File: config.mk
export PLATFORM = ihp-sg13g2
export DESIGN_NAME = mac_seq_ctrl
export DESIGN_NICKNAME = d
export VERILOG_FILES = /design/src/rtl/mac_pkg.sv /design/src/rtl/mac_seq_ctrl.sv
export SDC_FILE = /design/constraint.sdc
export NUM_CORES = 1
export LEC_CHECK = 0
export BUFFER_PORTS_ARGS = -buffer_cell sg13g2_buf_1
export CORE_UTILIZATION = 35
export CTS_CLUSTER_DIAMETER = 30
export CTS_CLUSTER_SIZE = 7
export DETAILED_ROUTE_END_ITERATION = 16
export GPL_TIMING_DRIVEN = 0
export PLACE_DENSITY = 0.71
export SYNTH_ARGS = -nofsm -noshare
export SYNTH_HDL_FRONTEND = slang
export SYNTH_SLANG_ARGS = --single-unit
File: constraint.sdc
create_clock -name bus_clk -period 3.35 [get_ports bus_clk]
set_clock_uncertainty 0.1 [all_clocks]
set_input_delay 0.8375 -clock bus_clk [delete_from_list [all_inputs] [get_ports bus_clk]]
set_output_delay 0.8375 -clock bus_clk [all_outputs]
set_load 0.02 [all_outputs]
File: src/rtl/mac_pkg.sv
// Shared types and widths for the MAC sequencer and its surroundings.
package mac_pkg;

    localparam int LEN_W = 16;
    localparam int FP_W  = 32;

    typedef enum logic [1:0] {
        ISSUE    = 2'd0,
        WAIT_RES = 2'd1,
        PUSH     = 2'd2
    } mac_state_t;

endpackage

File: src/rtl/mac_seq_ctrl.sv
// Pops operand pairs in lock-step, tags vector boundaries for the MAC core and
// pushes each accumulated result to the host FIFO under backpressure.
module mac_seq_ctrl
    import mac_pkg::*;
#(
    parameter int unsigned VEC_LEN = 128,
    parameter int          LEN_W   = mac_pkg::LEN_W
) (
    input  logic             bus_clk,
    input  logic             rst,
    input  logic [LEN_W-1:0] cfg_vec_len,

    input  logic             fifo_host_to_fpga_empty_1st,
    input  logic             fifo_host_to_fpga_empty_2nd,
    output logic             fifo_host_to_fpga_rden_1st,
    output logic             fifo_host_to_fpga_rden_2nd,
    input  logic [FP_W-1:0]  fifo_host_to_fpga_dout_1st,
    input  logic [FP_W-1:0]  fifo_host_to_fpga_dout_2nd,

    output logic             mac_in_valid,
    output logic [FP_W-1:0]  mac_a,
    output logic [FP_W-1:0]  mac_b,
    output logic             mac_first,
    output logic             mac_last,
    input  logic             mac_out_valid,
    input  logic [FP_W-1:0]  mac_result,

    output logic             fifo_fpga_to_host_wren,
    input  logic             fifo_fpga_to_host_full,
    output logic [FP_W-1:0]  fifo_fpga_to_host_din,

    output logic             busy,
    output logic [31:0]      vec_done,
    output logic             err_stray
);

    mac_state_t       state_q;
    logic [LEN_W-1:0] idx_q;
    logic [LEN_W-1:0] len_q;
    logic [LEN_W-1:0] cur_len;
    logic             in_valid_q;
    logic             first_q;
    logic             last_q;
    logic [FP_W-1:0]  din_q;
    logic [31:0]      vec_done_q;
    logic             err_stray_q;
    logic             pop;
    logic             is_last;

    // NOTE: rden must be combinational from the empty flags so a pop lands in
    // the same cycle both FIFOs are seen non-empty; a registered rden would
    // over-read a FIFO that just went empty.
    assign pop = !rst && (state_q == ISSUE)
              && !fifo_host_to_fpga_empty_1st && !fifo_host_to_fpga_empty_2nd;

    // At index 0 the length comes live from the register; later elements use
    // the value latched at the vector start.
    always_comb begin
        cur_len = len_q;
        if (idx_q == '0)
            cur_len = (cfg_vec_len == '0) ? LEN_W'(VEC_LEN) : cfg_vec_len;
    end

    assign is_last = (idx_q == (cur_len - LEN_W'(1)));

    // NOTE: every register, the result data included, is cleared by the
    // synchronous reset so all outputs read 0 while rst is high.
    always_ff @(posedge bus_clk) begin
        if (rst) begin
            state_q     <= ISSUE;
            idx_q       <= '0;
            len_q       <= '0;
            in_valid_q  <= 1'b0;
            first_q     <= 1'b0;
            last_q      <= 1'b0;
            din_q       <= '0;
            vec_done_q  <= '0;
            err_stray_q <= 1'b0;
        end else begin
            in_valid_q <= pop;
            first_q    <= pop && (idx_q == '0);
            last_q     <= pop && is_last;

            if (mac_out_valid && (state_q != WAIT_RES))
                err_stray_q <= 1'b1;

            case (state_q)
                ISSUE: begin
                    if (pop) begin
                        if (idx_q == '0)
                            len_q <= cur_len;
                        if (is_last) begin
                            idx_q   <= '0;
                            state_q <= WAIT_RES;
                        end else begin
                            idx_q <= idx_q + LEN_W'(1);
                        end
                    end
                end
                WAIT_RES: begin
                    if (mac_out_valid) begin
                        din_q   <= mac_result;
                        state_q <= PUSH;
                    end
                end
                PUSH: begin
                    if (!fifo_fpga_to_host_full) begin
                        vec_done_q <= vec_done_q + 32'd1;
                        state_q    <= ISSUE;
                    end
                end
                default: state_q <= ISSUE;
            endcase
        end
    end

    assign fifo_host_to_fpga_rden_1st = pop;
    assign fifo_host_to_fpga_rden_2nd = pop;

    // Operand data is the FIFO dout of the cycle after the pop, zero otherwise.
    assign mac_in_valid = in_valid_q;
    assign mac_a        = in_valid_q ? fifo_host_to_fpga_dout_1st : '0;
    assign mac_b        = in_valid_q ? fifo_host_to_fpga_dout_2nd : '0;
    assign mac_first    = first_q;
    assign mac_last     = last_q;

    assign fifo_fpga_to_host_wren = (state_q == PUSH) && !fifo_fpga_to_host_full;
    assign fifo_fpga_to_host_din  = din_q;

    assign busy      = (state_q != ISSUE) || (idx_q != '0);
    assign vec_done  = vec_done_q;
    assign err_stray = err_stray_q;

endmodule

File: ihp-sg13g2_excerpts/config.mk
# From ihp-sg13g2/config.mk (excerpt)
# The design's config.mk overrides what is set with ?=.
export DONT_USE_CELLS += \
sg13g2_lgcp_1 \
sg13g2_sighold \
sg13g2_slgcp_1 \
sg13g2_dfrbp_2
export IO_PLACER_V ?= Metal2
export IO_PLACER_H ?= Metal3
export CORE_MARGIN ?= 17.5
export PLACE_DENSITY ?= 0.65
export MIN_ROUTING_LAYER    ?= Metal2
export MAX_ROUTING_LAYER    ?= Metal5
File: ihp-sg13g2_excerpts/tech.lef
# From ihp-sg13g2/lef/sg13g2_tech.lef (excerpt)
LAYER Metal1
  TYPE ROUTING ;
  DIRECTION HORIZONTAL ;
  PITCH 0.42 ;
  WIDTH 0.16 ;
END Metal1
LAYER Metal2
  TYPE ROUTING ;
  DIRECTION VERTICAL ;
  PITCH 0.48 ;
  WIDTH 0.20 ;
END Metal2
LAYER Metal3
  TYPE ROUTING ;
  DIRECTION HORIZONTAL ;
  PITCH 0.42 ;
  WIDTH 0.20 ;
END Metal3
LAYER Metal4
  TYPE ROUTING ;
  DIRECTION VERTICAL ;
  PITCH 0.48 ;
  WIDTH 0.20 ;
END Metal4
LAYER Metal5
  TYPE ROUTING ;
  DIRECTION HORIZONTAL ;
  PITCH 0.42 ;
  WIDTH 0.20 ;
END Metal5
# From ihp-sg13g2/lef/sg13g2_stdcell.lef (excerpt)
SITE CoreSite
  CLASS CORE ;
  SIZE 0.48 BY 3.78 ;
END CoreSite
File: ihp-sg13g2_excerpts/setRC.tcl
# From ihp-sg13g2/setRC.tcl (excerpt)
# kohm/um and pF/um, for estimates until the routed wires are extracted.
set_layer_rc -layer Metal2 -resistance 2.53519E-03 -capacitance 1.69121E-04
set_layer_rc -layer Metal3 -resistance 1.54329E-03 -capacitance 1.82832E-04
set_layer_rc -layer Metal4 -resistance 6.31424E-04 -capacitance 1.66454E-04
set_layer_rc -layer Metal5 -resistance 6.84051E-04 -capacitance 8.57431E-05
set_wire_rc -signal -resistance 2.07259E-03 -capacitance 1.73072E-04
set_wire_rc -clock -resistance 2.48603E-03 -capacitance 1.44812E-04
File: ihp-sg13g2_excerpts/cells.lib
/* Excerpt of the cell library that the flow read, with its values unchanged. It holds, for a
   selection of cell families, the type with the most total area after synthesis of run 1. It also
   covers part of the worst setup path after layout of run 1. Delay tables are given for some arcs
   of that path, cut to the rows and columns near its slews and loads. Other cells, attributes and
   tables are omitted. */
/* ihp-sg13g2/lib/sg13g2_stdcell_typ_1p20V_25C.lib */
library (sg13g2_stdcell_typ_1p20V_25C) {
  delay_model : table_lookup;
  capacitive_load_unit (1,pf);
  leakage_power_unit : "1pW";
  time_unit : "1ns";
  voltage_unit : "1V";
  nom_temperature : 25;
  nom_voltage : 1.2;
  operating_conditions (sg13g2_stdcell_typ_1p20V_25C) {
    process : 1;
    temperature : 25;
    voltage : 1.2;
  }
  lu_table_template (TIMING_DELAY_7x7ds1) {
    variable_1 : input_net_transition;
    variable_2 : total_output_net_capacitance;
  }
  cell (sg13g2_a21oi_1) {
    area : 9.072;
    cell_leakage_power : 114.477;
    pin (Y) {
      direction : "output";
      function : "!((A1*A2)+B1)";
    }
    pin (A1) {
      direction : "input";
      capacitance : 0.00301392;
    }
    pin (A2) {
      direction : "input";
      capacitance : 0.00304949;
    }
    pin (B1) {
      direction : "input";
      capacitance : 0.00287829;
    }
  }
  cell (sg13g2_and2_1) {
    area : 9.072;
    cell_leakage_power : 137.61;
    pin (X) {
      direction : "output";
      function : "(A*B)";
    }
    pin (A) {
      direction : "input";
      capacitance : 0.00254256;
    }
    pin (B) {
      direction : "input";
      capacitance : 0.00253612;
    }
  }
  cell (sg13g2_buf_2) {
    area : 9.072;
    pin (X) {
      direction : "output";
      function : "A";
      timing () {
        related_pin : "A";
        timing_sense : positive_unate;
        timing_type : combinational;
        cell_fall (TIMING_DELAY_7x7ds1) {
          index_1 ("0.0966, 0.174, 0.3294");
          index_2 ("0.001, 0.0468, 0.078");
          values ( \
            "0.0973287, 0.160149, 0.195372", \
            "0.121182, 0.185907, 0.221283", \
            "0.154834, 0.224317, 0.259635" \
          );
        }
      }
    }
    pin (A) {
      direction : "input";
      capacitance : 0.00261926;
    }
  }
  cell (sg13g2_buf_8) {
    area : 23.5872;
    pin (X) {
      direction : "output";
      function : "A";
      timing () {
        related_pin : "A";
        timing_sense : positive_unate;
        timing_type : combinational;
        cell_fall (TIMING_DELAY_7x7ds1) {
          index_1 ("0.0186, 0.0966");
          index_2 ("0.001, 0.1872");
          values ( \
            "0.0630408, 0.128584", \
            "0.100198, 0.166951" \
          );
        }
      }
    }
    pin (A) {
      direction : "input";
      capacitance : 0.00856578;
    }
  }
  cell (sg13g2_dfrbpq_1) {
    area : 48.9888;
    cell_leakage_power : 510.516;
    pin (Q) {
      direction : "output";
      function : "IQ";
      timing () {
        related_pin : "CLK";
        timing_sense : non_unate;
        timing_type : rising_edge;
        cell_fall (TIMING_DELAY_7x7ds1) {
          index_1 ("0.0186, 0.0966");
          index_2 ("0.001, 0.0234");
          values ( \
            "0.154285, 0.209118", \
            "0.191894, 0.246853" \
          );
        }
      }
    }
    pin (CLK) {
      direction : "input";
      capacitance : 0.00276968;
    }
    pin (D) {
      direction : "input";
      capacitance : 0.00141962;
    }
    pin (RESET_B) {
      direction : "input";
      capacitance : 0.00508666;
    }
    ff (IQ,IQN) {
      clear : "RESET_B'";
      clocked_on : "CLK";
      next_state : "D";
    }
  }
  cell (sg13g2_nand2_1) {
    area : 7.2576;
    cell_leakage_power : 81.2456;
    pin (Y) {
      direction : "output";
      function : "!(A*B)";
    }
    pin (A) {
      direction : "input";
      capacitance : 0.00288593;
    }
    pin (B) {
      direction : "input";
      capacitance : 0.00297812;
    }
  }
  cell (sg13g2_nand4_1) {
    area : 10.8864;
    pin (Y) {
      direction : "output";
      function : "!(A*B*C*D)";
      timing () {
        related_pin : "B";
        timing_sense : negative_unate;
        timing_type : combinational;
        cell_fall (TIMING_DELAY_7x7ds1) {
          index_1 ("0.0186, 0.0966, 0.174");
          index_2 ("0.001, 0.0234, 0.039");
          values ( \
            "0.0712232, 0.249198, 0.371532", \
            "0.0971045, 0.281225, 0.404159", \
            "0.115536, 0.311595, 0.435433" \
          );
        }
      }
    }
    pin (A) {
      direction : "input";
      capacitance : 0.00287103;
    }
    pin (B) {
      direction : "input";
      capacitance : 0.00301034;
    }
    pin (C) {
      direction : "input";
      capacitance : 0.00302907;
    }
    pin (D) {
      direction : "input";
      capacitance : 0.00299934;
    }
  }
  cell (sg13g2_nor4_2) {
    area : 21.7728;
    pin (Y) {
      direction : "output";
      function : "!(A+B+C+D)";
      timing () {
        related_pin : "A";
        timing_sense : negative_unate;
        timing_type : combinational;
        cell_rise (TIMING_DELAY_7x7ds1) {
          index_1 ("0.0966, 0.174");
          index_2 ("0.001, 0.0468");
          values ( \
            "0.13666, 0.41212", \
            "0.153314, 0.431654" \
          );
        }
      }
    }
    pin (A) {
      direction : "input";
      capacitance : 0.00575888;
    }
    pin (B) {
      direction : "input";
      capacitance : 0.00571716;
    }
    pin (C) {
      direction : "input";
      capacitance : 0.00567206;
    }
    pin (D) {
      direction : "input";
      capacitance : 0.00553397;
    }
  }
  cell (sg13g2_or3_1) {
    area : 12.7008;
    pin (X) {
      direction : "output";
      function : "(A+B+C)";
      timing () {
        related_pin : "C";
        timing_sense : positive_unate;
        timing_type : combinational;
        cell_fall (TIMING_DELAY_7x7ds1) {
          index_1 ("0.0966, 0.174");
          index_2 ("0.001, 0.0234");
          values ( \
            "0.141305, 0.216676", \
            "0.164365, 0.241043" \
          );
        }
      }
    }
    pin (A) {
      direction : "input";
      capacitance : 0.00259423;
    }
    pin (B) {
      direction : "input";
      capacitance : 0.00252763;
    }
    pin (C) {
      direction : "input";
      capacitance : 0.00240308;
    }
  }
}
-- After elaboration in Yosys (flattened, before gate mapping)
Cells that the tools add are included.
- register bits after elaboration: 102
- output and inout port bits: 136
- add/subtract/negate cells: 3
- equality and inequality tests: 8
- multiplexer cells: 10
- bitwise operators: 1
- reductions and logical operators: 22
- operators by type and width (cell ; number):
    32-bit 2-to-1 mux ; 2
    16-bit 2-to-1 mux ; 3
    32-bit by 1-bit adder with 32-bit output (second input constant) ; 1
    16-bit logical NOT ; 2
    16-bit by 1-bit adder with 16-bit output (second input constant) ; 1
    16-bit == test ; 1
    16-bit nonzero test ; 1
    16-bit by 1-bit subtractor with 16-bit output (second input constant) ; 1
    2-bit 2-to-1 mux ; 4
    2-bit inequality test (second input constant) ; 4
    1-bit logical AND ; 7
    2-bit one-hot mux with 3 select lines ; 1
    2-bit AND reduction ; 3
    1-bit logical NOT ; 4
    4-bit AND reduction ; 1
    3-bit AND reduction ; 1
    2-bit by 1-bit == test with 1-bit output (second input constant) ; 1
    2-bit == test (second input constant) ; 1
    2-bit logical NOT ; 1
    2-bit by 1-bit inequality test with 1-bit output (second input constant) ; 1
    2-bit nonzero test ; 1
    1-bit logical OR ; 1
    1-bit inverter ; 1

-- Longest topological paths before layout
Gate-level depths: netlist of run 1.
- word-level depth: 8
- mapped depth: 13

-- Worst setup path before layout of run 1
Ideal clock, no wire load.
- path type: in2out
- from: in fifo_host_to_fpga_empty_1st
- to: out fifo_host_to_fpga_rden_2nd
- arrival time: 1506 ps
- required time: 2413 ps
- setup slack: 907 ps
- stages: 3
- path buffers: 1
- cell sequence: or4_1 -> nor2_1 -> buf_1
- cells in the longest elaborated chain, start to end: 3
- ends and longest elaborated chain (what ; RTL line ; source):
    start: declaration ; mac_seq_ctrl.sv:13 ; input logic fifo_host_to_fpga_empty_1st,
    1-bit logical NOT ; mac_seq_ctrl.sv:54 ; && !fifo_host_to_fpga_empty_1st && !fifo_host_to_fpga_empty_2nd;
    1-bit logical AND (2 in a row) ; mac_seq_ctrl.sv:54 ;
    end: declaration ; mac_seq_ctrl.sv:16 ; output logic fifo_host_to_fpga_rden_2nd,
Every way passes these cells.

-- Worst setup path after layout of run 1
- from: reg idx_q[2]
- to: out busy
- cells in the longest elaborated chain, start to end: 2
- ends and longest elaborated chain (what ; RTL line ; source):
    start: declaration ; mac_seq_ctrl.sv:38 ; logic [LEN_W-1:0] idx_q;
    start signal: assignment ; mac_seq_ctrl.sv:96 ; idx_q <= idx_q + LEN_W'(1);
    16-bit nonzero test ; mac_seq_ctrl.sv:130 ; assign busy = (state_q != ISSUE) || (idx_q != '0);
    1-bit logical OR ; mac_seq_ctrl.sv:130 ;
    end: declaration ; mac_seq_ctrl.sv:32 ; output logic busy,
Every way passes these cells.

-- The excerpt's cells in the synthesized netlist of run 1
- instances and area (cell type ; number ; area of all instances (um^2)):
    dfrbpq_1 ; 102 ; 4996.9
    nand2_1 ; 135 ; 979.8
    and2_1 ; 76 ; 689.5
    a21oi_1 ; 65 ; 589.7
    nand4_1 ; 21 ; 228.6
    nor4_2 ; 8 ; 174.2
    buf_8 ; 5 ; 117.9
    buf_2 ; 9 ; 81.6
    or3_1 ; 5 ; 63.5
    other types (26) ; 326 ; 3536.2
    all cells ; 752 ; 11457.9

-- Slew, load and delay along the final worst setup path of run 1
Extracted parasitics: loads include the wires, and delays are computed at the effective capacitance, not at the whole load.
- path type: reg2out
- launch clock arrival: 0.3006 ns
- arcs (cell type ; arc ; edges ; input wire delay (ns) ; slew at the input (ns) ; fanout ; load capacitance (pF) ; cell delay (ns)):
    dfrbpq_1 ; CLK to Q ; rise to fall ; 0.0000 ; 0.0294 ; 1 ; 0.0090 ; 0.1790
    buf_8 ; A to X ; fall to fall ; 0.0000 ; 0.0363 ; 3 ; 0.0134 ; 0.0758
    buf_1 ; A to X ; fall to fall ; 0.0001 ; 0.0212 ; 8 ; 0.0389 ; 0.1434
    nor4_2 ; A to Y ; fall to rise ; 0.0005 ; 0.1253 ; 3 ; 0.0126 ; 0.2127
    nand4_1 ; B to Y ; rise to fall ; 0.0001 ; 0.1630 ; 2 ; 0.0139 ; 0.2244
    buf_2 ; A to X ; fall to fall ; 0.0002 ; 0.1939 ; 3 ; 0.0184 ; 0.1503
    buf_1 ; A to X ; fall to fall ; 0.0000 ; 0.0453 ; 8 ; 0.0514 ; 0.1816
    buf_2 ; A to X ; fall to fall ; 0.0002 ; 0.1633 ; 3 ; 0.0256 ; 0.1522
    buf_1 ; A to X ; fall to fall ; 0.0002 ; 0.0545 ; 8 ; 0.0498 ; 0.1820
    or3_1 ; C to X ; fall to fall ; 0.0001 ; 0.1583 ; 1 ; 0.0078 ; 0.1829
    buf_1 ; A to X ; fall to fall ; 0.0001 ; 0.0490 ; 1 ; 0.0223 ; 0.1183
- arrival time: 2.1051 ns
- required time: 2.4125 ns
- setup slack: 0.3074 ns

==> results.py, run 1 <==
metrics = {
    "power": {
        "p_per_area_nw_per_um2": 197,
        "ir_drop_v": 0.00672,
        "p_leak_nw": 1120,
        "finalPower_mw": 2.97,
    },
    "clocking": {
        "clk_latency_ns": 0.30,
        "postCtsSetupBuffers": 0,
        "cts_tree": "done",
        "hold_buffers": 0,
        "path_clk_slew_ns": 0.03,
        "cts-buffers-inserted": 17,
        "cts-root-buf": "buf_8",
        "clock-sinks": 102,
        "clk_path_buf_depth": 2,
        "cts.repair.resized": 0,
        "htree_levels": 4,
    },
    "cells_and_area": {
        "nets": 1282,
        "drive_gt1_share_pct": 5.12,
        "nFillCells": 1962,
        "antenna_cells": 0,
        "final_core_util_pct": 47.1,
        "areaGrowthSynthToFinish_pct": 31.9,
        "layout.cells.non_filler": 1172,
    },
    "min_path": {
        "min_path_type": "reg -> reg",
        "hp-start": "err_stray$_SDFFE_PP0P_",
        "hold_path_end": "err_stray$_SDFFE_PP0P_",
        "worst_hold_path.num_cells": 2,
    },
    "routing": {
        "drc": 0,
        "via_per_inst": 5.19,
        "drtIter0Drc": 260,
        "antenna_left": 0,
        "firstDrtPassIters": 4,
        "drt_wl_total_mm": 28.7,
        "wire_per_inst_um": 24.5,
        "vias": 6078,
    },
    "floorplanning": {
        "die_w_um": 216,
        "nWellTaps": 0,
        "die_height_um": 216,
        "rows": 47,
        "start_util_pct": 35.7,
        "dieArea_um2": 46600,
        "ios": 254,
        "core_um2": 32100,
    },
    "global_route": {
        "grt_pass1_wl_mm": 43.1,
        "grtUsageTotal_pct": 8.07,
        "grt_max_degree": 17,
        "overflow": 0,
        "grt_pass1_vias": 6252,
        "antenna_found_initial": 0,
    },
    "yosys": {
        "synth_common_cells": "nand2_1 (135), dfrbpq_1 (102), and2_1 (76), a21oi_1 (65), nor2_1 (39)",
        "ys_ff_latch": 102,
        "yosysWarnings": 1,
        "syn_area_per_cell_um2": 15.2,
        "syn-instance-count": 752,
        "synth.most_common_cell": "nand2_1",
        "synthTopCellsByArea": "dfrbpq_1 (44%), nand2_1 (8.6%), and2_1 (6.0%)",
        "synth_top_area_share_pct": 43.6,
        "synth_top_cell_by_area": "dfrbpq_1",
        "synth.yosys.seq_area_share_pct": 43.6,
        "synth_cell_types": 35,
        "synth_area_um2": 11500,
        "synth_flop_cell": "dfrbpq_1",
    },
    "timing": {
        "fin_crit_sh_pct": 90.8,
        "slew_viol_final": 0,
        "rsz0062_at_grt": "false",
        "drv_fanout": 1,
        "finalSetupViolCount": 0,
        "max_slew_margin_pct": 82.3,
        "worst_pin_slew_ns": 0.444,
        "hold_violations": 0,
        "period_needed_ns": 3.04,
        "max_freq_mhz": 329,
        "setup_tns_ns": 0,
    },
    "placement": {
        "post-dp-hpwl_mm": 24.0,
        "place.gp.congestion": 0.575,
        "port_buffers": 252,
        "place_inst": 1145,
    },
    "critical_path": {
        "r2r_setup_slack_ns": 0.41,
        "critPathCaptureType": "output port",
        "r2r-end": "idx_q[6]$_SDFFE_PP0P_",
        "r2r_start": "idx_q[2]$_SDFFE_PP0P_",
        "start_kind": "flip-flop",
        "crit_required_ns": 2.41,
        "worst-r2r-cell-count": 17,
        "path_max_fanout": 8,
        "worstPathArrival_ns": 2.11,
        "path_class": "reg -> out",
    },
    "outcome": {
        "failed_checks": "fanout limit",
        "status": "finished with violations",
    },
    "job": {
        "maxCapViolations": 0,
    },
}
-- flip-flops by register name, summed over array words and instances (netlist names) --
| signal | flops |
|---|---|
| fifo_fpga_to_host_din | 32 |
| vec_done | 32 |
| len_q | 16 |
| mac_last | 1 |
| state_q | 2 |
| mac_first | 1 |
| idx_q | 16 |
| mac_in_valid | 1 |
| err_stray | 1 |
-- cell usage in the layout (no fill, tap or decap) --
cell type,synthesis,routed
nor3_2,1,1
nand3_1,18,18
nand2_1,135,135
dfrbpq_1,102,102
or2_1,4,4
buf_8,5,6
a21oi_1,65,65
nor2b_1,13,13
and2_1,76,76
inv_1,15,25
tiehi,1,102
nand3b_1,7,7
nand4_1,21,21
or3_1,5,5
mux2_1,14,14
buf_4,7,7
buf_16,0,16
a221oi_1,7,7
and3_1,9,9
buf_1,36,328
xor2_1,24,24
o21ai_1,8,8
or4_1,5,5
a22oi_1,2,2
and3_2,1,1
nor2_2,1,1
nor3_1,18,18
nor2_1,39,39
nand2b_1,24,24
nor4_2,8,8
and4_1,9,9
nor4_1,12,12
xnor2_1,33,33
buf_2,9,9
a21oi_2,11,11
a21o_1,7,7
-- where the power goes --
| part | internal (mW) | switching, mW |
|---|---|---|
| Combinational | 0.0834 | 0.125 |
| Clock | 0.724 | 0.378 |
| Sequential | 1.66 | 0.00389 |
-- critical path, cell delays in order, from the launching register on --
cell	delay, ns
dfrbpq_1	0.18
buf_8	0.08
buf_1	0.14
nor4_2	0.21
nand4_1	0.22
buf_2	0.15
buf_1	0.18
buf_2	0.15
buf_1	0.18
or3_1	0.18
buf_1	0.12
-- cell families (layout without fill, tap and decap cells) --
kind of cell / after synthesis / in the layout / share of synthesized area, %
flip-flops: 102 / 102 / 43.6
multiplexers: 14 / 14 / 2.22
buffers and inverters: 72 / 391 / 5.62
XOR/XNOR: 57 / 57 / 7.22
AND/OR/NAND/NOR: 406 / 406 / 32.2
AO/OA/AOI/OAI: 100 / 100 / 9.03
other: 1 / 102 / 0.0633
-- metal layers --
| metal | part of all wire [%] | global-route usage, % | routed length (µm) | vias to the layer above |
|---|---|---|---|---|
| Metal1 | - | - | - | 3335 |
| Metal4 | 1.7 | 0.0475 | 482 | 2 |
| Metal2 | 49 | 18.9 | 14000 | 2649 |
| Metal3 | 49 | 13.8 | 14200 | 92 |
| Metal5 | 0.024 | 0 | 7 | - |
-- stage by stage --
| step | hold WS [ns] | cell area (µm²) | setup slack, ns |
|---|---|---|---|
| finish | 0.181 | 15100 | 0.307 |
| global route | 0.202 | 15100 | 0.159 |
| CTS | 0.183 | 15100 | 0.287 |
| detailed placement | 0.174 | 14300 | 0.180 |
| global placement | 0.175 | 14000 | 0.458 |
| floorplan | 0.177 | 12200 | 0.907 |
-- final cells by class --
class	instances	area, µm²	share of cell area, %
inverters	15	81.6	0.540
plain buffers	57	562	3.72
multi-input cells	577	5810	38.4
flip-flops and latches	102	5000	33.1
clock inverters	10	54.4	0.360
repair buffers	292	2120	14.0
clock buffers	17	749	4.96
tie cells	102	740	4.90
-- worst max path at each step --
stage,cells past startpoint,from,endpoint,slack (ns)
floorplan,3,fifo_host_to_fpga_empty_1st,fifo_host_to_fpga_rden_2nd,0.91
finish,10,idx_q[2]$_SDFFE_PP0P_,busy,0.31
CTS,10,idx_q[2]$_SDFFE_PP0P_,busy,0.29
global route,10,idx_q[2]$_SDFFE_PP0P_,busy,0.16
detailed placement,11,cfg_vec_len[0],idx_q[12]$_SDFFE_PP0P_,0.18
global placement,9,cfg_vec_len[0],mac_last$_SDFF_PP0_,0.46
(Power assumes the default switching activity.)
==> run 2, diff against run 1 <==
--- a/config.mk
+++ b/config.mk
@@ -6,12 +6,14 @@
 export NUM_CORES = 1
 export LEC_CHECK = 0
 export BUFFER_PORTS_ARGS = -buffer_cell sg13g2_buf_1
-export CORE_UTILIZATION = 35
+export CORE_UTILIZATION = 57
+export CTS_BUF_LIST = sg13g2_buf_2
 export CTS_CLUSTER_DIAMETER = 30
 export CTS_CLUSTER_SIZE = 7
 export DETAILED_ROUTE_END_ITERATION = 16
 export GPL_TIMING_DRIVEN = 0
-export PLACE_DENSITY = 0.71
+export PLACE_DENSITY = 0.95
+export SLEW_MARGIN = 20
 export SYNTH_ARGS = -nofsm -noshare
 export SYNTH_HDL_FRONTEND = slang
 export SYNTH_SLANG_ARGS = --single-unit
==> results.py, run 2 (same netlist as run 1, synthesis figures left out) <==
metrics = {
    "floorplanning": {
        "die_w_um": 177,
        "nWellTaps": 0,
        "ios": 254,
        "dieArea_um2": 31300,
        "core_um2": 19700,
        "die_height_um": 177,
        "rows": 37,
        "start_util_pct": 58.1,
    },
    "critical_path": {
        "worst-r2r-cell-count": 17,
        "start_kind": "flip-flop",
        "r2r_start": "idx_q[2]$_SDFFE_PP0P_",
        "cp-startpoint": "idx_q[2]$_SDFFE_PP0P_",
        "worstPathArrival_ns": 2.13,
        "crit_required_ns": 2.41,
        "critPathCaptureType": "output port",
        "path_max_fanout": 8,
        "path_class": "reg -> out",
    },
    "outcome": {
        "status": "finished with violations",
        "failed_checks": "fanout limit",
    },
    "power": {
        "p_sw_mw": 0.391,
        "p_seq_share_pct": 73.9,
        "p_leak_nw": 385,
        "pwr-share-comb_pct": 9.4,
        "p_int_mw": 1.83,
        "ir_drop_v": 0.00202,
        "clockPowerShare_pct": 16.7,
        "switching_share_pct": 17.6,
        "finalPower_mw": 2.22,
        "p_per_area_nw_per_um2": 153,
    },
    "cells_and_area": {
        "areaGrowthSynthToFinish_pct": 26.7,
        "nets": 1282,
        "layout_common_cells": "buf_1 (328), nand2_1 (135), dfrbpq_1 (102), tiehi (102), and2_1 (76)",
        "mostFrequentLayoutCell": "buf_1",
        "nFillCells": 982,
        "antenna_cells": 0,
        "final_core_util_pct": 73.6,
        "fin_area_um2": 14500,
        "drive_gt1_share_pct": 5.12,
        "layout.cells.non_filler": 1172,
    },
    "routing": {
        "drt_wl_total_mm": 27.7,
        "wl_metal3_mm": 12.3,
        "firstDrtPassIters": 5,
        "via_per_inst": 5.41,
        "drtIter0Drc": 464,
        "antenna_left": 0,
        "highest_layer": "Metal4",
        "vias": 6344,
        "wire_per_inst_um": 23.6,
        "drc": 0,
        "metal4_length_mm": 1.07,
        "metal2Wirelength_mm": 14.3,
    },
    "global_route": {
        "grt_pass1_vias": 6238,
        "grt_max_degree": 17,
        "grtUsageTotal_pct": 11.9,
        "grt_pass1_wl_mm": 42.7,
        "antenna_found_initial": 0,
        "overflow": 0,
    },
    "min_path": {
        "worst_hold_path.num_cells": 2,
        "hp-start": "fifo_fpga_to_host_din[24]$_SDFFE_PP0P_",
        "min_path_type": "reg -> reg",
    },
    "clocking": {
        "clk_latency_ns": 0.35,
        "clk_path_buf_depth": 2,
        "hold_buffers": 0,
        "cts-root-buf": "buf_2",
        "postCtsSetupBuffers": 0,
        "clock-sinks": 102,
        "cts.repair.resized": 0,
        "cts-buffers-inserted": 17,
        "cts_tree": "done",
        "htree_levels": 4,
        "path_clk_slew_ns": 0.09,
    },
    "timing": {
        "finalSetupViolCount": 0,
        "worst_pin_slew_ns": 0.404,
        "fin_crit_sh_pct": 91.6,
        "slew_viol_final": 0,
        "hold_violations": 0,
        "timing.final.ws_setup_ns": 0.280,
        "setup_tns_ns": 0,
        "drv_fanout": 1,
        "max_freq_mhz": 326,
        "hold_ws_ns": 0.207,
        "rsz0062_at_grt": "false",
        "period_needed_ns": 3.07,
        "max_slew_margin_pct": 83.9,
    },
    "placement": {
        "place.gp.congestion": 0.583,
        "preCtsSetupSlack_ns": 0.204,
        "placed_cell_area_um2": 14300,
        "port_buffers": 252,
        "place_inst": 1145,
        "post-dp-hpwl_mm": 23.2,
    },
    "job": {
        "maxCapViolations": 0,
    },
}
run 2: cell types whose count changed in the layout (fill, tap and decap cells not counted):
cell | previous run | this run
buf_8 | 6 | 5
buf_16 | 16 | 0
buf_2 | 9 | 26
run 2: area by class of cell:
class | instances | area, µm² | share of cell area [%]
Buffer | 57 | 562 | 3.87
Multi-Input combinational cell | 577 | 5810 | 40.0
Clock inverter | 10 | 54.4 | 0.375
Tie cell | 102 | 740 | 5.10
Inverter | 15 | 81.6 | 0.562
Sequential cell | 102 | 5000 | 34.4
Timing Repair Buffer | 292 | 2120 | 14.6
Clock buffer | 17 | 154 | 1.06
run 2: worst paths after layout:
kind / endpoint / slack [ns]
worst min-delay path: fifo_fpga_to_host_din[24]$_SDFFE_PP0P_ / 0.21
worst max register to register: idx_q[8]$_SDFFE_PP0P_ / 0.37
worst min register to register: fifo_fpga_to_host_din[24]$_SDFFE_PP0P_ / 0.21
worst max-delay path: busy / 0.28
run 2: power by group through the flow:
stage	combinational [mW]	sequential [mW]	clock, mW
after floorplan	0.121	1.68	0
after global placement	0.190	1.68	0
after detailed placement	0.204	1.68	0
after CTS	0.205	1.64	0.377
after global routing	0.230	1.63	0.421
final	0.210	1.64	0.369
run 2: routing by layer:
metal | global-route usage (%) | vias up
Metal3 | 18.2 | 222
Metal4 | 0.0290 | 0
Metal2 | 30.5 | 2789
Metal5 | 0 | -
Metal1 | - | 3333
run 2: critical path, cell delays in order, from the launching register on:
cell	delay, ns
dfrbpq_1	0.21
buf_8	0.08
buf_1	0.15
nor4_2	0.21
nand4_1	0.18
buf_2	0.13
buf_1	0.17
buf_2	0.15
buf_1	0.20
or3_1	0.19
buf_1	0.12
==> run 3, diff against run 2 <==
--- a/config.mk
+++ b/config.mk
@@ -6,7 +6,7 @@
 export NUM_CORES = 1
 export LEC_CHECK = 0
 export BUFFER_PORTS_ARGS = -buffer_cell sg13g2_buf_1
-export CORE_UTILIZATION = 57
+export CORE_UTILIZATION = 53
 export CTS_BUF_LIST = sg13g2_buf_2
 export CTS_CLUSTER_DIAMETER = 30
 export CTS_CLUSTER_SIZE = 7
==> constraint.sdc (replaced) <==
create_clock -name bus_clk -period 3.46 [get_ports bus_clk]
set_clock_uncertainty 0.1 [all_clocks]
set_input_delay 0.865 -clock bus_clk [delete_from_list [all_inputs] [get_ports bus_clk]]
set_output_delay 0.865 -clock bus_clk [all_outputs]
set_load 0.02 [all_outputs]
==> results.py, run 3 (same netlist as run 1, synthesis figures left out) <==
metrics = {
    "outcome": {
        "status": "finished with violations",
        "failed_checks": "fanout limit",
    },
    "global_route": {
        "grt_busiest_layer": "Metal2",
        "overflow": 0,
        "metal3_usage_pct": 18.2,
        "grt_pass1_vias": 6209,
        "antenna_found_initial": 0,
        "grt_pass1_wl_mm": 43.7,
        "grt.metal4_usage_pct": 0.366,
        "grt_max_degree": 17,
        "grtUsagemetal2_pct": 28.6,
        "grtUsageTotal_pct": 11.5,
    },
    "clocking": {
        "cts-root-buf": "buf_2",
        "clk_path_buf_depth": 2,
        "cts-buffers-inserted": 17,
        "htree_levels": 4,
        "cts_tree": "done",
        "hold_buffers": 0,
        "clk_latency_ns": 0.37,
        "cts.repair.resized": 0,
        "path_clk_slew_ns": 0.08,
        "postCtsSetupBuffers": 0,
        "clock-sinks": 102,
    },
    "timing": {
        "rsz0062_at_grt": "false",
        "hold_violations": 0,
        "drv_fanout": 1,
        "worst_pin_slew_ns": 0.436,
        "max_freq_mhz": 322,
        "slew_viol_final": 0,
        "fin_crit_sh_pct": 89.7,
        "setup_tns_ns": 0,
        "period_needed_ns": 3.10,
        "max_slew_margin_pct": 82.6,
        "finalSetupViolCount": 0,
    },
    "critical_path": {
        "critPathCaptureType": "output port",
        "start_kind": "flip-flop",
        "crit_required_ns": 2.49,
        "cpMostUsedCell": "buf_1",
        "slowest_stage": "nor4_2",
        "critical_path.max_stage_delay_ns": 0.21,
        "path_class": "reg -> out",
        "worst-r2r-cell-count": 16,
        "worstPathCellList": "buf_8 -> buf_1 -> nor4_2 -> nand4_1 -> buf_2 -> buf_1 -> buf_2 -> buf_1 -> or3_1 -> buf_1",
        "path_max_fanout": 8,
        "worstPathArrival_ns": 2.14,
    },
    "floorplanning": {
        "dieArea_um2": 33100,
        "rows": 38,
        "ios": 254,
        "core_um2": 21000,
        "die_w_um": 182,
        "nWellTaps": 0,
        "start_util_pct": 54.5,
        "die_height_um": 182,
    },
    "power": {
        "p_seq_share_pct": 73.8,
        "p_per_area_nw_per_um2": 148,
        "switching_share_pct": 17.7,
        "p_int_mw": 1.77,
        "p_sw_mw": 0.380,
        "ir_drop_v": 0.00313,
        "pwr-share-comb_pct": 9.5,
        "p_leak_nw": 464,
        "clockPowerShare_pct": 16.7,
    },
    "placement": {
        "port_buffers": 252,
        "place.gp.congestion": 0.668,
        "post-dp-hpwl_mm": 24.2,
        "place_inst": 1145,
    },
    "min_path": {
        "min_path_type": "reg -> reg",
        "worst_hold_path.num_cells": 2,
    },
    "cells_and_area": {
        "nets": 1282,
        "layout_common_cells": "buf_1 (328), nand2_1 (135), dfrbpq_1 (102), tiehi (102), and2_1 (76)",
        "antenna_cells": 0,
        "drive_gt1_share_pct": 5.12,
        "mostFrequentLayoutCell": "buf_1",
        "areaGrowthSynthToFinish_pct": 26.7,
        "layout.cells.non_filler": 1172,
    },
    "routing": {
        "antenna_left": 0,
        "via_per_inst": 5.40,
        "firstDrtPassIters": 4,
        "drt_wl_total_mm": 28.6,
        "wire_per_inst_um": 24.4,
        "drc": 0,
        "drtIter0Drc": 453,
        "vias": 6330,
    },
    "job": {
        "maxCapViolations": 0,
    },
}
==> run 3: cell counts in the layout (fill, tap and decap cells not counted) <==
Identical to the previous run, type by type.
==> run 3: cell type report <==
type / instances / area (µm²)
Clock buffer: 17 / 154
Timing Repair Buffer: 292 / 2120
Multi-Input combinational cell: 577 / 5810
Clock inverter: 10 / 54.4
Inverter: 15 / 81.6
Buffer: 57 / 562
Fill cell: 1089 / 6510
Sequential cell: 102 / 5000
Tie cell: 102 / 740
==> run 3: worst max-delay path, delay by kind of cell, from the launching register on <==
| kind | cells | cell delay (ns) |
|---|---|---|
| flip-flops | 1 | 0.20 |
| AND/OR/NAND/NOR | 3 | 0.59 |
| buffers and inverters | 7 | 1.00 |
==> run 3: metrics by stage <==
step	worst slack, ns	hold WS, ns	utilization (%)	total power [mW]	cell area [µm²]
2_1_floorplan	0.962	0.177	-	1.74	12200
3_3_place_gp	0.580	0.172	66.7	1.81	14000
3_5_place_dp	0.304	0.180	68.1	1.82	14300
4_1_cts	0.335	0.203	69.0	2.16	14500
5_1_grt	0.179	0.227	69.0	2.22	14500
6_report	0.357	0.198	69.0	2.15	14500
==> run 3: routing by layer <==
metal / vias up / wire length (µm)
Metal1: 3328 / -
Metal2: 2777 / 14100
Metal3: 223 / 13200
Metal4: 2 / 1210
Metal5: - / 12
==> run 3: worst paths after layout <==
kind                           from                endpoint  slack [ns]
max           idx_q[2]$_SDFFE_PP0P_                    busy        0.36
min          err_stray$_SDFFE_PP0P_  err_stray$_SDFFE_PP0P_        0.20
max reg2reg   idx_q[2]$_SDFFE_PP0P_   idx_q[6]$_SDFFE_PP0P_        0.52
min reg2reg  err_stray$_SDFFE_PP0P_  err_stray$_SDFFE_PP0P_        0.20
==> run 3: power by group through the flow <==
stage	Combinational (mW)	Sequential [mW]	Clock, mW
global route	0.223	1.58	0.418
finish	0.204	1.59	0.359
floorplan	0.117	1.62	0
detailed placement	0.198	1.62	0
global placement	0.185	1.62	0
CTS	0.199	1.59	0.374
